==> config.mk <==
export PLATFORM = ihp-sg13g2
export DESIGN_NAME = ctrl_seq
export DESIGN_NICKNAME = d
export VERILOG_FILES = /design/src/rtl/ctrl_pkg.sv /design/src/rtl/irq_prio_enc.sv /design/src/rtl/ctrl_seq.sv
export SDC_FILE = /design/constraint.sdc
export NUM_CORES = 1
export LEC_CHECK = 0
export BUFFER_PORTS_ARGS = -buffer_cell sg13g2_buf_2
export CAP_MARGIN = 10
export CORE_ASPECT_RATIO = 0.75
export CORE_MARGIN = 25
export CORE_UTILIZATION = 50
export DETAILED_ROUTE_END_ITERATION = 8
export GPL_ROUTABILITY_DRIVEN = 0
export GPL_TIMING_DRIVEN = 0
export MAX_ROUTING_LAYER = Metal4
export PLACE_DENSITY = 0.88
export SYNTH_ARGS = -nofsm -noshare
export SYNTH_HDL_FRONTEND = slang
export SYNTH_SLANG_ARGS = --single-unit
==> constraint.sdc <==
create_clock -name clk -period 1.8 [get_ports clk]
set_input_delay 0.27 -clock clk [delete_from_list [all_inputs] [get_ports clk]]
set_output_delay 0.27 -clock clk [all_outputs]
set_load 0.05 [all_outputs]
==> src/rtl/ctrl_pkg.sv <==
// Shared encodings for the ID-stage sequencing controller: opcodes, functs,
// PC-source select, FSM states, trap causes and the ID/EX control bundle.
package ctrl_pkg;

  localparam logic [5:0] OP_RTYPE  = 6'h00;
  localparam logic [5:0] OP_REGIMM = 6'h01;
  localparam logic [5:0] OP_J      = 6'h02;
  localparam logic [5:0] OP_JAL    = 6'h03;
  localparam logic [5:0] OP_BEQ    = 6'h04;
  localparam logic [5:0] OP_BNE    = 6'h05;
  localparam logic [5:0] OP_BLEZ   = 6'h06;
  localparam logic [5:0] OP_BGTZ   = 6'h07;
  localparam logic [5:0] OP_ADDI   = 6'h08;
  localparam logic [5:0] OP_ADDIU  = 6'h09;
  localparam logic [5:0] OP_SLTI   = 6'h0a;
  localparam logic [5:0] OP_SLTIU  = 6'h0b;
  localparam logic [5:0] OP_ANDI   = 6'h0c;
  localparam logic [5:0] OP_LUI    = 6'h0f;
  localparam logic [5:0] OP_COP0   = 6'h10;
  localparam logic [5:0] OP_LW     = 6'h23;
  localparam logic [5:0] OP_SW     = 6'h2b;

  localparam logic [5:0] F_SLL  = 6'h00;
  localparam logic [5:0] F_SRL  = 6'h02;
  localparam logic [5:0] F_SRA  = 6'h03;
  localparam logic [5:0] F_JR   = 6'h08;
  localparam logic [5:0] F_JALR = 6'h09;
  localparam logic [5:0] F_ERET = 6'h18;
  localparam logic [5:0] F_ADD  = 6'h20;
  localparam logic [5:0] F_ADDU = 6'h21;
  localparam logic [5:0] F_SUB  = 6'h22;
  localparam logic [5:0] F_SUBU = 6'h23;
  localparam logic [5:0] F_AND  = 6'h24;
  localparam logic [5:0] F_OR   = 6'h25;
  localparam logic [5:0] F_XOR  = 6'h26;
  localparam logic [5:0] F_NOR  = 6'h27;
  localparam logic [5:0] F_SLT  = 6'h2a;
  localparam logic [5:0] F_SLTU = 6'h2b;

  localparam logic [2:0] PC_SEQ = 3'd0;
  localparam logic [2:0] PC_BR  = 3'd1;
  localparam logic [2:0] PC_J   = 3'd2;
  localparam logic [2:0] PC_JR  = 3'd3;
  localparam logic [2:0] PC_EXC = 3'd4;
  localparam logic [2:0] PC_EPC = 3'd5;

  typedef enum logic [1:0] {ST_RUN, ST_TRAP, ST_KERNEL} state_t;

  // IRQ causes are the line index; illegal instruction uses NUM_IRQ (at most 8).
  localparam logic [3:0] CAUSE_NONE = 4'h0;
  localparam logic [3:0] CAUSE_MAX  = 4'h8;

  localparam logic [3:0] ALU_ADD  = 4'd0;
  localparam logic [3:0] ALU_SUB  = 4'd1;
  localparam logic [3:0] ALU_AND  = 4'd2;
  localparam logic [3:0] ALU_OR   = 4'd3;
  localparam logic [3:0] ALU_XOR  = 4'd4;
  localparam logic [3:0] ALU_NOR  = 4'd5;
  localparam logic [3:0] ALU_SLT  = 4'd6;
  localparam logic [3:0] ALU_SLTU = 4'd7;
  localparam logic [3:0] ALU_SLL  = 4'd8;
  localparam logic [3:0] ALU_SRL  = 4'd9;
  localparam logic [3:0] ALU_SRA  = 4'd10;
  localparam logic [3:0] ALU_LUI  = 4'd11;

  localparam logic [1:0] DST_RT = 2'd0;
  localparam logic [1:0] DST_RD = 2'd1;
  localparam logic [1:0] DST_RA = 2'd2;
  localparam logic [1:0] DST_K0 = 2'd3;

  localparam logic [1:0] WB_ALU  = 2'd0;
  localparam logic [1:0] WB_MEM  = 2'd1;
  localparam logic [1:0] WB_LINK = 2'd2;
  localparam logic [1:0] WB_PC   = 2'd3;

  typedef struct packed {
    logic       regwrite;
    logic       memread;
    logic       memwrite;
    logic       alusrc1;
    logic       alusrc2;
    logic       extop;
    logic       luiop;
    logic [1:0] regdst;
    logic [1:0] memtoreg;
    logic [3:0] aluop;
  } ex_ctl_t;

endpackage

==> src/rtl/irq_prio_enc.sv <==
// Lowest-index-wins priority encoder over the enabled interrupt lines.
module irq_prio_enc
  import ctrl_pkg::*;
#(
  parameter int NUM_IRQ = 4
) (
  input  logic [NUM_IRQ-1:0] req,
  output logic               vld,
  output logic [3:0]         idx
);

  always_comb begin
    vld = |req;
    idx = CAUSE_NONE;
    for (int i = NUM_IRQ - 1; i >= 0; i--) begin
      if (req[i]) idx = 4'(i);
    end
  end

endmodule

==> src/rtl/ctrl_seq.sv <==
// ID-stage controller: decode, branch resolution, trap/ERET sequencing,
// redirect flush counter and the ID/EX control register.
module ctrl_seq
  import ctrl_pkg::*;
#(
  parameter int                 DATA_W       = 32,
  parameter int                 NUM_IRQ      = 4,
  parameter int                 FLUSH_CYCLES = 1,
  parameter logic [DATA_W-1:0]  EXC_VEC      = 32'h80000004
) (
  input  logic               clk,
  input  logic               reset,
  input  logic               id_valid,
  input  logic [31:0]        id_inst,
  input  logic [DATA_W-1:0]  id_pc,
  input  logic [DATA_W-1:0]  rs_val,
  input  logic [DATA_W-1:0]  rt_val,
  input  logic [NUM_IRQ-1:0] irq,
  input  logic [NUM_IRQ-1:0] irq_mask,
  output logic [2:0]         pc_src,
  output logic               redirect,
  output logic               flush,
  output logic               ex_regwrite,
  output logic               ex_memread,
  output logic               ex_memwrite,
  output logic               ex_alusrc1,
  output logic               ex_alusrc2,
  output logic               ex_extop,
  output logic               ex_luiop,
  output logic [1:0]         ex_regdst,
  output logic [1:0]         ex_memtoreg,
  output logic [3:0]         ex_aluop,
  output logic               kernel,
  output logic [DATA_W-1:0]  epc,
  output logic [3:0]         cause
);

  if (NUM_IRQ < 1 || NUM_IRQ > 8) begin : g_bad_irq
    $error("ctrl_seq: NUM_IRQ must be 1..8");
  end
  if (FLUSH_CYCLES < 1 || FLUSH_CYCLES > 3) begin : g_bad_flush
    $error("ctrl_seq: FLUSH_CYCLES must be 1..3");
  end
  if (EXC_VEC[1:0] != 2'b00) begin : g_bad_vec
    $error("ctrl_seq: EXC_VEC must be word aligned");
  end

  localparam logic [3:0] CAUSE_ILL = 4'(NUM_IRQ);

  function automatic logic [1:0] sat_dec(input logic [1:0] v);
    return (v == 2'd0) ? 2'd0 : v - 2'd1;
  endfunction

  state_t      state, state_n;
  logic [1:0]  flush_cnt;
  ex_ctl_t     ctl_p0, ctl_n, ctl_p1;
  logic        illegal, is_br, is_j, is_jr, is_eret, taken;
  logic        accept, trap_ill, trap_irq, irq_vld;
  logic [3:0]  irq_idx;
  logic [5:0]  op, funct;

  assign op    = id_inst[31:26];
  assign funct = id_inst[5:0];
  assign flush = (flush_cnt != 2'd0);

  irq_prio_enc #(.NUM_IRQ(NUM_IRQ)) u_prio (
    .req (irq & irq_mask),
    .vld (irq_vld),
    .idx (irq_idx)
  );

  // Stage p0: combinational decode of the ID instruction
  always_comb begin
    ctl_p0  = '0;
    illegal = 1'b0;
    is_br   = 1'b0;
    is_j    = 1'b0;
    is_jr   = 1'b0;
    is_eret = 1'b0;
    case (op)
      OP_RTYPE: begin
        ctl_p0.regwrite = 1'b1;
        ctl_p0.regdst   = DST_RD;
        case (funct)
          F_SLL:          begin ctl_p0.alusrc1 = 1'b1; ctl_p0.aluop = ALU_SLL; end
          F_SRL:          begin ctl_p0.alusrc1 = 1'b1; ctl_p0.aluop = ALU_SRL; end
          F_SRA:          begin ctl_p0.alusrc1 = 1'b1; ctl_p0.aluop = ALU_SRA; end
          F_JR:           begin ctl_p0.regwrite = 1'b0; is_jr = 1'b1; end
          F_JALR:         begin ctl_p0.memtoreg = WB_LINK; is_jr = 1'b1; end
          F_ADD, F_ADDU:  ctl_p0.aluop = ALU_ADD;
          F_SUB, F_SUBU:  ctl_p0.aluop = ALU_SUB;
          F_AND:          ctl_p0.aluop = ALU_AND;
          F_OR:           ctl_p0.aluop = ALU_OR;
          F_XOR:          ctl_p0.aluop = ALU_XOR;
          F_NOR:          ctl_p0.aluop = ALU_NOR;
          F_SLT:          ctl_p0.aluop = ALU_SLT;
          F_SLTU:         ctl_p0.aluop = ALU_SLTU;
          default:        illegal = 1'b1;
        endcase
        // The canonical nop is sll $0,$0,0 and must not write
        if (id_inst == 32'h0) ctl_p0.regwrite = 1'b0;
      end
      OP_REGIMM, OP_BEQ, OP_BNE, OP_BLEZ, OP_BGTZ: is_br = 1'b1;
      OP_J:   is_j = 1'b1;
      OP_JAL: begin
        is_j = 1'b1;
        ctl_p0.regwrite = 1'b1;
        ctl_p0.regdst   = DST_RA;
        ctl_p0.memtoreg = WB_LINK;
      end
      OP_ADDI, OP_ADDIU, OP_SLTI, OP_SLTIU, OP_ANDI: begin
        ctl_p0.regwrite = 1'b1;
        ctl_p0.alusrc2  = 1'b1;
        ctl_p0.extop    = (op != OP_ANDI);
        ctl_p0.aluop    = (op == OP_SLTI)  ? ALU_SLT  :
                          (op == OP_SLTIU) ? ALU_SLTU :
                          (op == OP_ANDI)  ? ALU_AND  : ALU_ADD;
      end
      OP_LUI: begin
        ctl_p0.regwrite = 1'b1;
        ctl_p0.alusrc2  = 1'b1;
        ctl_p0.luiop    = 1'b1;
        ctl_p0.aluop    = ALU_LUI;
      end
      OP_LW: begin
        ctl_p0.regwrite = 1'b1;
        ctl_p0.memread  = 1'b1;
        ctl_p0.alusrc2  = 1'b1;
        ctl_p0.extop    = 1'b1;
        ctl_p0.memtoreg = WB_MEM;
      end
      OP_SW: begin
        ctl_p0.memwrite = 1'b1;
        ctl_p0.alusrc2  = 1'b1;
        ctl_p0.extop    = 1'b1;
      end
      OP_COP0: begin
        if (funct == F_ERET) is_eret = 1'b1;
        else                 illegal = 1'b1;
      end
      default: illegal = 1'b1;
    endcase
  end

  always_comb begin
    case (op)
      OP_BEQ:    taken = (rs_val == rt_val);
      OP_BNE:    taken = (rs_val != rt_val);
      OP_BLEZ:   taken = rs_val[DATA_W-1] || (rs_val == '0);
      OP_BGTZ:   taken = !rs_val[DATA_W-1] && (rs_val != '0);
      OP_REGIMM: taken = id_inst[16] ? !rs_val[DATA_W-1] : rs_val[DATA_W-1];
      default:   taken = 1'b0;
    endcase
  end

  assign accept = !reset && id_valid && !flush &&
                  (state == ST_RUN || state == ST_KERNEL);

  // Sequencing: trap/ERET decisions, PC select and next EX controls
  always_comb begin
    state_n  = state;
    pc_src   = PC_SEQ;
    ctl_n    = '0;
    trap_ill = 1'b0;
    trap_irq = 1'b0;
    if (!reset) begin
      if (state == ST_TRAP) begin
        state_n        = ST_KERNEL;
        pc_src         = PC_EXC;
        ctl_n.regwrite = 1'b1;
        ctl_n.regdst   = DST_K0;
        ctl_n.memtoreg = WB_PC;
      end else if (accept) begin
        if (state == ST_RUN && (illegal || is_eret)) begin
          trap_ill = 1'b1;
          state_n  = ST_TRAP;
        end else if (state == ST_RUN && irq_vld) begin
          trap_irq = 1'b1;
          state_n  = ST_TRAP;
        end else if (!illegal) begin
          ctl_n = ctl_p0;
          if (is_eret) begin
            pc_src  = PC_EPC;
            state_n = ST_RUN;
          end else if (is_jr)          pc_src = PC_JR;
          else if (is_j)               pc_src = PC_J;
          else if (is_br && taken)     pc_src = PC_BR;
        end
      end
    end
  end

  assign redirect = (pc_src != PC_SEQ);
  assign kernel   = (state == ST_KERNEL);

  always_ff @(posedge clk) begin
    if (reset) state <= ST_RUN;
    else       state <= state_n;
  end

  always_ff @(posedge clk) begin
    if (reset)         flush_cnt <= 2'd0;
    else if (redirect) flush_cnt <= 2'(FLUSH_CYCLES);
    else               flush_cnt <= sat_dec(flush_cnt);
  end

  always_ff @(posedge clk) begin
    if (reset) begin
      epc   <= '0;
      cause <= CAUSE_NONE;
    end else if (trap_ill) begin
      epc   <= id_pc + DATA_W'(4);
      cause <= CAUSE_ILL;
    end else if (trap_irq) begin
      epc   <= id_pc;
      cause <= irq_idx;
    end
  end

  // Stage p1: ID/EX control register
  always_ff @(posedge clk) begin
    if (reset) ctl_p1 <= '0;
    else       ctl_p1 <= ctl_n;
  end

  assign ex_regwrite = ctl_p1.regwrite;
  assign ex_memread  = ctl_p1.memread;
  assign ex_memwrite = ctl_p1.memwrite;
  assign ex_alusrc1  = ctl_p1.alusrc1;
  assign ex_alusrc2  = ctl_p1.alusrc2;
  assign ex_extop    = ctl_p1.extop;
  assign ex_luiop    = ctl_p1.luiop;
  assign ex_regdst   = ctl_p1.regdst;
  assign ex_memtoreg = ctl_p1.memtoreg;
  assign ex_aluop    = ctl_p1.aluop;

endmodule

After elaboration in Yosys (flattened, before gate mapping)

Cells that the tools add are included.

Add/sub/neg operators: 2
Eq/ne operators: 38
Mux-type cells: 70
Bitwise logic cells: 3
Reduce and logical (&&, ||, !) cells: 45

Operator list:

| kind                                                 | number |
|---|---|
| equality test 6 bit (second input constant)          | 12 |
| zero test 32 bit                                     | 2 |
| two-way mux 32 bit                                   | 2 |
| two-way mux 15 bit                                   | 4 |
| equality test 6 x 4 -> 1 bit (second input constant) | 8 |
| one-hot mux 4 bit (10 select lines)                  | 1 |
| two-way mux 3 bit                                    | 13 |
| adder 32 x 3 -> 32 bit (second input constant)       | 1 |
| equality test 32 bit                                 | 1 |
| inequality test 32 bit                               | 1 |
| nonzero test 32 bit                                  | 1 |
| two-way mux 1 bit                                    | 30 |
| OR reduction 15 bit                                  | 2 |
| equality test 6 x 2 -> 1 bit (second input constant) | 4 |
| equality test 6 x 3 -> 1 bit (second input constant) | 4 |
| two-way mux 2 bit                                    | 12 |
| OR reduction 8 bit                                   | 2 |
| equality test 6 x 5 -> 1 bit (second input constant) | 2 |
| zero test 6 bit                                      | 2 |
| one-hot mux 4 bit (3 select lines)                   | 1 |
| OR reduction 2 bit                                   | 6 |
| OR reduction 5 bit                                   | 2 |
| logical AND 1 bit                                    | 7 |
| OR reduction 7 bit                                   | 1 |
| 25 further kinds                                     | 37 |

Flip-flop bits (word level): 54
Input port bits: 139
Output and inout bits: 57
Logic and storage cells: 175

Depth between registers and ports, before layout

Gate-level depths: netlist of run 1.

Depth in word-level cells: 16
Depth in mapped cells: 11
Depth with buffers taken out: 7

By module

A second synthesis of run 1 with hierarchy kept.

Cells, all modules: 486
Area total of the unflattened synthesis: 7123.2 um^2

By module, submodules not included:

| module       | instances | cells an instance | area an instance (um^2) | sequential area each (um^2) |
|---|---|---|---|---|
| ctrl_seq     | 1         | 477               | 7039.8                  | 2694.4 |
| irq_prio_enc | 1         | 9                 | 83.5                    | 0.0 |

Worst setup path before layout of run 1

No wires, ideal clock.

Path kind: input -> output
From: input port id_inst[2]
To: output port redirect
Data arrival time: 1.942 ns
Data required time: 1.530 ns
Setup slack: -0.412 ns
Cell stages on the path: 9
Path buffers: 2
Cell sequence: buf_2 > nor3_1 > nand3_1 > nand2b_2 > a21o_1 > buf_1 > nand2_1 > a221oi_1 > or2_1

Word-level cells in the longest chain between the ends: 13
Elaborated cells on any way between the ends: 36
Classes of those cells: eq/ne (15); mux (15); reduce/logical (6)

Ends and longest elaborated chain:

| element                             | RTL line        | RTL |
|---|---|---|
| start, declared                     | ctrl_seq.sv:14  | `input logic [31:0] id_inst,` |
| equality test 6 x 4 -> 1 bit        | ctrl_seq.sv:84  | `case (funct)` |
| OR reduction 2 bit (no source line) | n/a             |  |
| two-way mux 1 bit                   | ctrl_seq.sv:84  |  |
| two-way mux 1 bit                   | ctrl_seq.sv:80  | `case (op)` |
| two-way mux 3 bit                   | ctrl_seq.sv:185 | `end else if (is_jr) pc_src = PC_JR;` |
| two-way mux 3 bit                   | ctrl_seq.sv:182 | `if (is_eret) begin` |
| two-way mux 3 bit                   | ctrl_seq.sv:180 | `end else if (!illegal) begin` |
| two-way mux 3 bit                   | ctrl_seq.sv:177 | `end else if (state == ST_RUN && irq_vld) begin` |
| two-way mux 3 bit (*)               | ctrl_seq.sv:174 | `if (state == ST_RUN && (illegal \|\| is_eret)) begin` |
| two-way mux 3 bit (*)               | ctrl_seq.sv:173 | `end else if (accept) begin` |
| two-way mux 3 bit (*)               | ctrl_seq.sv:167 | `if (state == ST_TRAP) begin` |
| two-way mux 3 bit (*)               | ctrl_seq.sv:166 | `if (!reset) begin` |
| net pc_src[0]                       | ctrl_seq.sv:20  | `output logic [2:0] pc_src,` |
| nonzero test 3 bit (*)              | ctrl_seq.sv:193 | `assign redirect = (pc_src != PC_SEQ);` |
| end, declared                       | ctrl_seq.sv:21  | `output logic redirect,` |

The timed path passes the listed nets; every way through them passes the cells marked *.

Worst setup path in the final report of run 1

From: input port id_inst[29]
To: output port redirect

Word-level cells in the longest chain between the ends: 15
Elaborated cells on any way between the ends: 40
Classes of those cells: eq/ne (16); mux (16); reduce/logical (8)

Ends and longest elaborated chain:

| element                                                                      | RTL line                        | RTL |
|---|---|---|
| equality test 6 x 1 -> 1 bit or equality test 6 x 3 -> 1 bit (tied branches) | ctrl_seq.sv:80, ctrl_seq.sv:146 |  |
| OR reduction 5 bit                                                           | ctrl_seq.sv:80                  |  |
| two-way mux 1 bit                                                            | ctrl_seq.sv:80                  |  |
| logical AND 1 bit                                                            | ctrl_seq.sv:187                 | `else if (is_br && taken) pc_src = PC_BR;` |
| two-way mux 1 bit                                                            | ctrl_seq.sv:187                 |  |
| two-way mux 3 bit                                                            | ctrl_seq.sv:186                 | `else if (is_j) pc_src = PC_J;` |
| two-way mux 3 bit                                                            | ctrl_seq.sv:185                 |  |
| two-way mux 3 bit                                                            | ctrl_seq.sv:182                 |  |
| two-way mux 3 bit                                                            | ctrl_seq.sv:180                 |  |
| two-way mux 3 bit                                                            | ctrl_seq.sv:177                 |  |
| two-way mux 3 bit (*)                                                        | ctrl_seq.sv:174                 |  |
| two-way mux 3 bit (*)                                                        | ctrl_seq.sv:173                 |  |
| two-way mux 3 bit (*)                                                        | ctrl_seq.sv:167                 |  |
| two-way mux 3 bit (*)                                                        | ctrl_seq.sv:166                 |  |
| nonzero test 3 bit (*)                                                       | ctrl_seq.sv:193                 |  |

Every way passes the cells marked *; elsewhere a longest branch is shown, timed or not.

==> flow_summary_export.csv, run 1 <==
group,metric,value,unit
outcome,status,"complete, but fails checks",
outcome,failed_checks,"negative setup slack",
yosys,synth_top_cell_by_area,"dfrbpq_1",
timing,fin_crit_sh,105,%
timing,hold_viol_final,0,
die,n_tap_cell,0,
critical_path,crit_required,1.53,ns
route,drc_errors,0,
yosys,ys.flop_type,"dfrbpq_1",
die,die_height,153,um
route,drtPass1Iterations,5,
route,routedWlPerCell,29.8,um
yosys,synth_cell_type_count,36,
job,drv_cap,0,
placed_design,dp.cells,742,
die,rows,26,
global_routing,grt_max_degree,9,
route,wl_metal3,9.33,mm
route,vias,4661,
route,vias_per_cell,6.08,
yosys,syn_area,7110,um2
critical_path,critPathMaxFanout,8,
yosys,ys_ff_latch,54,
critical_path,crit_path_start_kind,"primary input",
route,first_iter_violations,490,
cells_and_area,num-nets-final,906,
timing,max_freq,0.529,GHz
cells_and_area,instances_no_fill,767,
critical_path,end_kind,"output port",
clock_network,hold_buffers,0,
die,dieArea,28800,um2
die,core,13400,um2
global_routing,grt_remaining_overflow,0,
placed_design,hpwl,19.3,mm
min_path,hp-class,"in -> reg",
power,finalPower,2.81,mW
placed_design,pre_cts_slack,-0.419,ns
power,power_leakage,288,nW
timing,slew_violations,0,
cells_and_area,area_growth_syn_to_layout,38.6,%
critical_path,arrival,1.62,ns
global_routing,antenna_found_initial,0,
die,num_io_pins,196,
timing,tightest_slew,0.451,ns
die,initial_core_util,52.8,%
global_routing,grt_pass1_wl,33.1,mm
route,ant_nets,0,
timing,setup_viol,2,
clock_network,htreeDepth,3,
timing,fin_ws,-0.0909,ns
global_routing,grt_pass1_vias,4594,
yosys,synthTopCellsByArea,"dfrbpq_1 37%, xor2_1 9.0%, a21oi_1 6.4%",
timing,whs,0.233,ns
yosys,avgSynthCellArea,14.6,um2
critical_path,worstSetupPathType,"in -> out",
die,die_x,188,um
clock_network,cts_tree,"done",
timing,skew,0.00549,ns
timing,rsz0062_at_grt,"yes",
clock_network,root_buffer,"buf_4",
cells_and_area,drive_above_1_share,32.5,%
placed_design,portBuffers,183,
power,power_density,286,nW/um2
yosys,yosys.area.top_type_share,37.2,%
clock_network,cts_num_sinks,54,
route,dr_wl_metal4,1.59,mm
cells_and_area,antenna_cells,0,
timing,period_needed,1.89,ns
clock_network,numCtsBuffers,9,
route,drt-total-wl,22.8,mm
cells_and_area,final_util,73.2,%
yosys,yosysWarningCount,1,
route,wl_metal2,11.9,mm
yosys,synth.yosys.seq_area_share,37.2,%
clock_network,cts.reportedPaths.clkPinSlew,0.05,ns
global_routing,grt_usage,13.9,%
yosys,synth_cells,487,
clock_network,clk_latency,0.23,ns
timing,relSlewSlack,82.0,%
clock_network,clockBufferDepth,2,
timing,drv_fanout,0,
power,irDropWorstVdd,6.10,mV
==> placed cells by master, fill, tap and decap left out, types with 2 or more instances in the layout <==
master    instances
buf_2           192
dfrbpq_1         54
tiehi            54
a21oi_1          49
xor2_1           44
buf_1            43
o21ai_1          43
nand2_1          30
nand4_1          25
inv_1            20
xnor2_1          20
nand3_1          19
nor2_1           18
buf_4            17
nor4_1           16
and2_1           13
a22oi_1          12
nor3_1           11
nand2b_1         10
nor4_2            9
buf_8             8
nor2b_1           6
a21oi_2           6
and4_1            6
or4_1             5
or2_1             4
nor2_2            4
nor3_2            4
a21o_1            4
a221oi_1          4
mux2_1            3
nand2_2           2
buf_16            2
nand2b_2          2
and3_1            2
==> critical path, stage by stage <==
cell and delay [ns]:
buf_2 0.07, or4_1 0.27, nand2b_2 0.17, nand2b_2 0.15, a21o_1 0.15, buf_8 0.10, nand2_2 0.04, a221oi_1 0.11
or2_2 0.18, buf_8 0.10
==> synth_stat cells (15+ instances only) <==
cell type,count
nor4_1,23
nand4_1,25
buf_1,18
nor3_1,15
a21oi_1,50
o21ai_1,43
nand3_1,19
inv_1,18
nand2_1,32
xor2_1,44
dfrbpq_1,54
xnor2_1,20
nor2_1,21
==> timing repair <==
action / CTS / global route
pin swaps: 6 / 15
hold endpoints to repair: 0 / 0
resized for setup: 15 / 18
setup buffers: 8 / 7
setup endpoints to repair: 30 / 20
==> where the power goes <==
group          internal, mW  switching [mW]
clock                 0.188           0.262
combinational         0.256           0.384
sequential             1.70          0.0222
==> sequential cells by signal, indices dropped and copies added, names as in the netlist <==
| register | flops |
|---|---|
| ex_regwrite | 1 |
| ex_regdst | 2 |
| flush_cnt | 2 |
| state | 2 |
| ex_alusrc2 | 1 |
| ex_memtoreg | 2 |
| epc | 32 |
| ex_memread | 1 |
| ex_alusrc1 | 1 |
| cause | 3 |
| ex_aluop | 4 |
| ex_extop | 1 |
| ex_memwrite | 1 |
| ex_luiop | 1 |
==> stage by stage <==
stage	TNS [ns]	area (um2)
floorplan	-0.324	7560
global placement	-0.269	9220
CTS	-0.0301	9620
global route	-0.400	9840
finish	-0.163	9840
detailed placement	-13.11	9360
==> layer usage <==
metal	vias to the layer above	global-route usage (%)	part of all wire, %
Metal5	-	-	0
Metal4	0	0.768	7.0
Metal3	229	14.7	41
Metal2	2159	26.1	52
Metal1	2273	-	-
==> final timing paths <==
kind / startpoint / endpoint / slack, ns / cells after the start
setup / recovery: id_inst[29] / redirect / -0.09 / 10
hold / removal: id_pc[0] / epc[0] / 0.23 / 3
setup reg to reg: state[0] / epc[29] / 0.14 / 9
hold reg to reg: flush_cnt[0] / flush_cnt[1] / 0.29 / 2
==> area by class of cell <==
| class | instances | area [um2] |
|---|---|---|
| Multi-Input combinational cell | 376 | 4110 |
| Fill cell | 637 | 3600 |
| Sequential cell | 54 | 2650 |
| Timing Repair Buffer | 217 | 2030 |
| Buffer | 36 | 417 |
| Tie cell | 55 | 399 |
| Clock buffer | 9 | 131 |
| Inverter | 18 | 98.0 |
| Clock inverter | 2 | 10.9 |
==> cell families after synthesis <==
family | after synthesis | share of synthesized area, %
other | 2 | 0.204
xor gates and xnor gates | 64 | 13.1
muxes | 3 | 0.766
AOI/OAI and AO/OA | 118 | 16.3
DFF | 54 | 37.2
and+or+nand+nor | 191 | 25.9
buffers and inverters | 55 | 6.56
(Power assumes the default switching activity.)
==> run 2, diff against run 1 <==
==> constraint.sdc (replaced) <==
create_clock -name clk -period 1.8 [get_ports clk]
set_input_delay 0.36 -clock clk [delete_from_list [all_inputs] [get_ports clk]]
set_output_delay 0.36 -clock clk [all_outputs]
set_load 0.05 [all_outputs]
==> run 2 against run 1 <==
Compared with the run above:
- the flow still finishes with violations (negative setup slack)
- flip-flop and latch count is the same
- die area is the same
- total power grew 1.0%
- clock skew is essentially flat
- sequential share of layout area shrank 0.66 points
- core utilization grew 1.8 points
- clock-buffer cell count is the same
- worst hold slack gained 0.058 ns
- critical endpoint unchanged
- largest cell class unchanged
- highest routed layer unchanged
==> flow_summary_export.csv, run 2 (synthesized netlist as in run 1, its figures left out) <==
group,metric,value,unit
outcome,status,"complete, but fails checks",
outcome,failed_checks,"negative setup slack",
cells_and_area,final_common_cell,"buf_2",
placed_design,dp.cells,742,
min_path,min_delay_path_depth,2,
route,ant_nets,0,
route,drt-total-wl,23.4,mm
global_routing,grt_remaining_overflow,0,
power,power_leakage,284,nW
timing,drv_fanout,0,
critical_path,crit_required,1.44,ns
route,vias,4702,
die,core,13400,um2
cells_and_area,final_util,75.1,%
clock_network,numCtsBuffers,9,
clock_network,clk_latency,0.23,ns
placed_design,dpl_cell_area,9360,um2
power,switchingPower,674,uW
route,dr_wl_metal4,1.89,mm
clock_network,root_buffer,"buf_4",
placed_design,hpwl,19.3,mm
timing,max_freq,0.506,GHz
power,finalPower,2.84,mW
clock_network,cts.reportedPaths.clkPinSlew,0.05,ns
route,wl_metal2,12.1,mm
cells_and_area,largest-register,"epc",
cells_and_area,drive_above_1_share,33.1,%
cells_and_area,instances_no_fill,767,
clock_network,cts_num_sinks,54,
power,irDropWorstVdd,4.55,mV
global_routing,grt_pass1_vias,4693,
route,drtPass1Iterations,5,
route,routedWlPerCell,30.5,um
die,dieArea,28800,um2
placed_design,pre_cts_slack,-0.543,ns
global_routing,grt_pass1_wl,34.2,mm
die,die_height,153,um
route,vias_per_cell,6.13,
die,num_io_pins,196,
placed_design,portBuffers,183,
power,intPower,2.17,mW
cells_and_area,nFillCells,593,
job,drv_cap,0,
power,pwr-share-clk,15.8,%
timing,hold_viol_final,0,
route,drc_errors,0,
power,combPwrFrac,23.6,%
power,power_density,281,nW/um2
clock_network,htreeDepth,3,
timing,fin_ws,-0.176,ns
global_routing,grt_usage,14.4,%
critical_path,critPathMaxFanout,3,
critical_path,r2r_setup_slack,0.13,ns
timing,slew_violations,0,
timing,rsz0062_at_grt,"yes",
critical_path,arrival,1.62,ns
die,rows,26,
timing,skew,0.00575,ns
power,seqPwrFrac,60.6,%
global_routing,antenna_found_initial,0,
route,wl_metal3,9.42,mm
die,n_tap_cell,0,
clock_network,clockBufferDepth,2,
timing,tightest_slew,0.440,ns
die,initial_core_util,52.8,%
critical_path,worstSetupPathType,"in -> out",
cells_and_area,num-nets-final,906,
critical_path,ff2ff_path_depth,12,
cells_and_area,antenna_cells,0,
cells_and_area,area_growth_syn_to_layout,42.1,%
cells_and_area,largest_reg_flops,32,
timing,setup_viol,2,
route,first_iter_violations,436,
cells_and_area,postLayoutCellArea,10100,um2
global_routing,grt_max_degree,9,
clock_network,cts_tree,"done",
timing,relSlewSlack,82.5,%
timing,period_needed,1.98,ns
timing,fin_crit_sh,110,%
cells_and_area,layout_common_cells,"179 x buf_2, 54 x dfrbpq_1, 54 x tiehi",
clock_network,hold_buffers,0,
die,die_x,188,um
critical_path,crit_path_start_kind,"primary input",
power,p_sw_share,23.7,%
min_path,hp-class,"reg -> reg",
critical_path,end_kind,"output port",
==> run 2: cell types whose count changed in the layout (fill, tap and decap cells not counted), moves of 2 or more <==
| cell | previous run | this run |
|---|---|---|
| buf_1 | 43 | 41 |
| buf_2 | 192 | 179 |
| buf_8 | 8 | 20 |
| nor4_1 | 16 | 14 |
| nor4_2 | 9 | 11 |
| buf_4 | 17 | 19 |
==> run 2: through the flow <==
stage                     hold WS (ns)  TNS (ns)
after floorplan                  0.261    -0.761
final                            0.292    -0.341
after detailed placement         0.285    -17.86
after global placement           0.269     -2.01
after global routing             0.306    -0.569
after CTS                        0.295    -0.245
==> run 2: path summary, 6_finish.rpt <==
path	start	to
worst min register to register	flush_cnt[0]	flush_cnt[1]
worst max register to register	flush_cnt[1]	ex_aluop[3]
worst max-delay path	rs_val[17]	redirect
worst min-delay path	flush_cnt[0]	flush_cnt[1]
==> run 2: final cells by class <==
type | instances | area, um2 | share of cell area (%)
repair buffers | 217 | 2260 | 22.4
tie cells | 55 | 399 | 3.95
plain buffers | 36 | 417 | 4.13
multi-input cells | 376 | 4130 | 40.9
clock inverters | 2 | 10.9 | 0.108
flip-flops and latches | 54 | 2650 | 26.2
clock buffers | 9 | 131 | 1.29
inverters | 18 | 99.8 | 0.989
==> run 2: critical path, stage by stage <==
cell and delay (ns):
buf_16 0.06, buf_1 0.08, xor2_1 0.11, nor4_1 0.15, nand4_1 0.14, nor2_1 0.10, mux2_1 0.18, a221oi_1 0.21
or2_2 0.15, buf_8 0.09
==> run 2: what timing repair did <==
action | CTS | global route
setup endpoints to repair | 41 | 22
pin swaps | 29 | 9
setup buffers | 11 | 4
gates resized for setup | 41 | 16
gates cloned | 0 | 0
==> run 2: power by group through the flow <==
stage / Clock (mW) / Sequential [mW] / Combinational (mW)
after global routing: 0.503 / 1.72 / 0.718
after floorplan: 0 / 1.84 / 0.249
after detailed placement: 0 / 1.74 / 0.601
final: 0.449 / 1.72 / 0.670
after global placement: 0 / 1.74 / 0.568
after CTS: 0.457 / 1.72 / 0.644
==> run 2: metal layers <==
| metal | GRT usage (%) | part of all wire, % |
|---|---|---|
| Metal5 | - | 0 |
| Metal2 | 27.3 | 52 |
| Metal4 | 0.952 | 8.1 |
| Metal3 | 14.9 | 40 |
==> run 3, diff against run 2 <==
- GPL_TIMING_DRIVEN: 0 -> unset
- MAX_ROUTING_LAYER: Metal4 -> unset
- TNS_END_PERCENT: unset -> 20
==> run 3 against run 2 <==
Compared with the run above:
- the run still ends with negative setup slack unresolved
- worst setup slack better by 0.0061 ns
- wire length down 1.6%
- critical path depth down 1
- cell count up 2.7%
- combinational power down 1%
- worst hold slack about the same
- non-clock buffer count up 21
- clock power about the same
- clock skew up 0.00088 ns
- final area up 0.56%
- global-route usage down 4.4 points
- via count up 0.91%
- critical path type unchanged
==> flow_summary_export.csv, run 3 (synthesized netlist as in run 1, its figures left out) <==
group,metric,value,unit
timing,relSlewSlack,86.7,%
clock_network,htreeDepth,3,
cells_and_area,layout_common_cells,"192 x buf_2, 61 x buf_1, 54 x dfrbpq_1, 54 x tiehi, 50 x a21oi_1",
placed_design,pre_cts_slack,-0.221,ns
clock_network,cts_num_sinks,54,
timing,skew,0.00663,ns
critical_path,arrival,1.61,ns
cells_and_area,final_util,75.5,%
die,die_height,153,um
placed_design,hpwl,19.0,mm
timing,hold_viol_final,0,
power,p_sw_share,23.8,%
global_routing,grt_pass1_wl,33.3,mm
placed_design,portBuffers,194,
critical_path,crit_chain,"buf_2 -> xor2_1 -> nor4_2 -> nand4_1 -> nor2_2 -> mux2_1 -> a221oi_1 -> buf_2 -> buf_8",
timing,max_freq,0.508,GHz
route,drtPass1Iterations,4,
cells_and_area,seqCellArea,2650,um2
cells_and_area,nFillCells,601,
timing,setup_viol,2,
route,ant_nets,0,
cells_and_area,postLayoutCellArea,10100,um2
cells_and_area,largest_reg_flops,32,
power,irDropWorstVdd,3.72,mV
clock_network,clk_latency,0.23,ns
cells_and_area,drive_above_1_share,32.4,%
global_routing,antenna_found_initial,0,
cells_and_area,area_growth_syn_to_layout,42.9,%
route,vias_per_cell,6.02,
clock_network,root_buffer,"buf_4",
power,power_leakage,278,nW
outcome,failed_checks,"negative setup slack",
power,power_density,279,nW/um2
cells_and_area,multi_input_area,4170,um2
die,die_x,188,um
timing,drv_fanout,0,
route,first_iter_violations,458,
outcome,status,"complete, but fails checks",
critical_path,critPathMaxFanout,2,
timing,fin_tns_setup,-0.338,ns
job,drv_cap,0,
die,core,13400,um2
power,combPwrFrac,23.4,%
timing,fin_crit_sh,109,%
power,intPower,2.16,mW
global_routing,grt_pass1_vias,4723,
timing,tightest_slew,0.333,ns
critical_path,crit_required,1.44,ns
clock_network,cts.reportedPaths.clkPinSlew,0.06,ns
route,routedWlPerCell,29.2,um
global_routing,grt_max_degree,9,
placed_design,dp.cells,777,
clock_network,cts_setup_buffers,0,
timing,slew_violations,0,
critical_path,worstSetupPathType,"in -> out",
critical_path,cp_slowest_cell,"nand4_1",
cells_and_area,largest-register,"epc",
die,n_tap_cell,0,
die,rows,26,
timing,rsz0062_at_grt,"yes",
die,num_io_pins,196,
min_path,hp-class,"in -> reg",
cells_and_area,instances_no_fill,788,
die,initial_core_util,52.8,%
cells_and_area,antenna_cells,0,
critical_path,crit_path_start_kind,"primary input",
timing,period_needed,1.97,ns
route,vias,4745,
power,seqPwrFrac,60.7,%
critical_path,cp_common_cell,"buf_2",
timing,fin_ws,-0.170,ns
critical_path,end_kind,"output port",
die,dieArea,28800,um2
route,drt-total-wl,23.0,mm
clock_network,clockBufferDepth,2,
clock_network,numCtsBuffers,9,
placed_design,dpl_cell_area,9600,um2
clock_network,cts_tree,"done",
global_routing,grt_usage,10.1,%
cells_and_area,num-nets-final,927,
global_routing,grt_remaining_overflow,0,
power,pwr-share-clk,15.9,%
route,drc_errors,0,
cells_and_area,final_common_cell,"buf_2",
clock_network,hold_buffers,0,
critical_path,max_stage_delay,0.19,ns
power,switchingPower,676,uW
-- run 3: power groups by stage --
stage / logic (mW) / clock network, mW / registers, mW
after global placement: 0.589 / 0 / 1.74
after global routing: 0.712 / 0.507 / 1.72
after floorplan: 0.249 / 0 / 1.84
final: 0.662 / 0.452 / 1.72
after CTS: 0.632 / 0.464 / 1.72
after detailed placement: 0.610 / 0 / 1.74
-- run 3: path summary, 6_finish.rpt --
path              start         to  slack, ns  cells past startpoint
max          rs_val[19]  pc_src[0]      -0.17                      9
min           id_pc[30]    epc[30]       0.29                      3
max reg2reg    state[0]    epc[28]       0.33                      8
min reg2reg      epc[4]     epc[4]       0.31                      2
-- run 3: critical path: cells and delay by family --
kind	cells	cell delay, ns
buffers and inverters	3	0.30
multiplexers	1	0.17
XOR/XNOR	1	0.13
AND/OR/NAND/NOR	3	0.46
AO/OA/AOI/OAI	1	0.17
-- run 3: final cells by class --
class / count / share of cell area [%]
Multi-Input combinational cell: 376 / 41.1
Timing Repair Buffer: 274 / 26.5
Sequential cell: 54 / 26.1
Tie cell: 55 / 3.93
Clock buffer: 9 / 1.29
Inverter: 18 / 0.965
Clock inverter: 2 / 0.107
-- run 3: through the flow --
stage / hold WS [ns] / total power [mW]
after floorplan: 0.261 / 2.09
after global placement: 0.270 / 2.33
after detailed placement: 0.280 / 2.35
after CTS: 0.286 / 2.82
after global routing: 0.281 / 2.94
final: 0.291 / 2.83
-- run 3: what timing repair did --
action                                  in CTS  in global routing
gates resized for setup                     22                 15
endpoints found under the setup margin       2                  3
pin swaps                                   22                 12
-- run 3: per-layer routing --
metal	GRT usage, %	vias up	routed length (um)
Metal1	-	2319	-
Metal2	26.8	2188	12200
Metal3	14.3	238	9010
Metal4	0.891	0	1740
Metal5	0	-	0
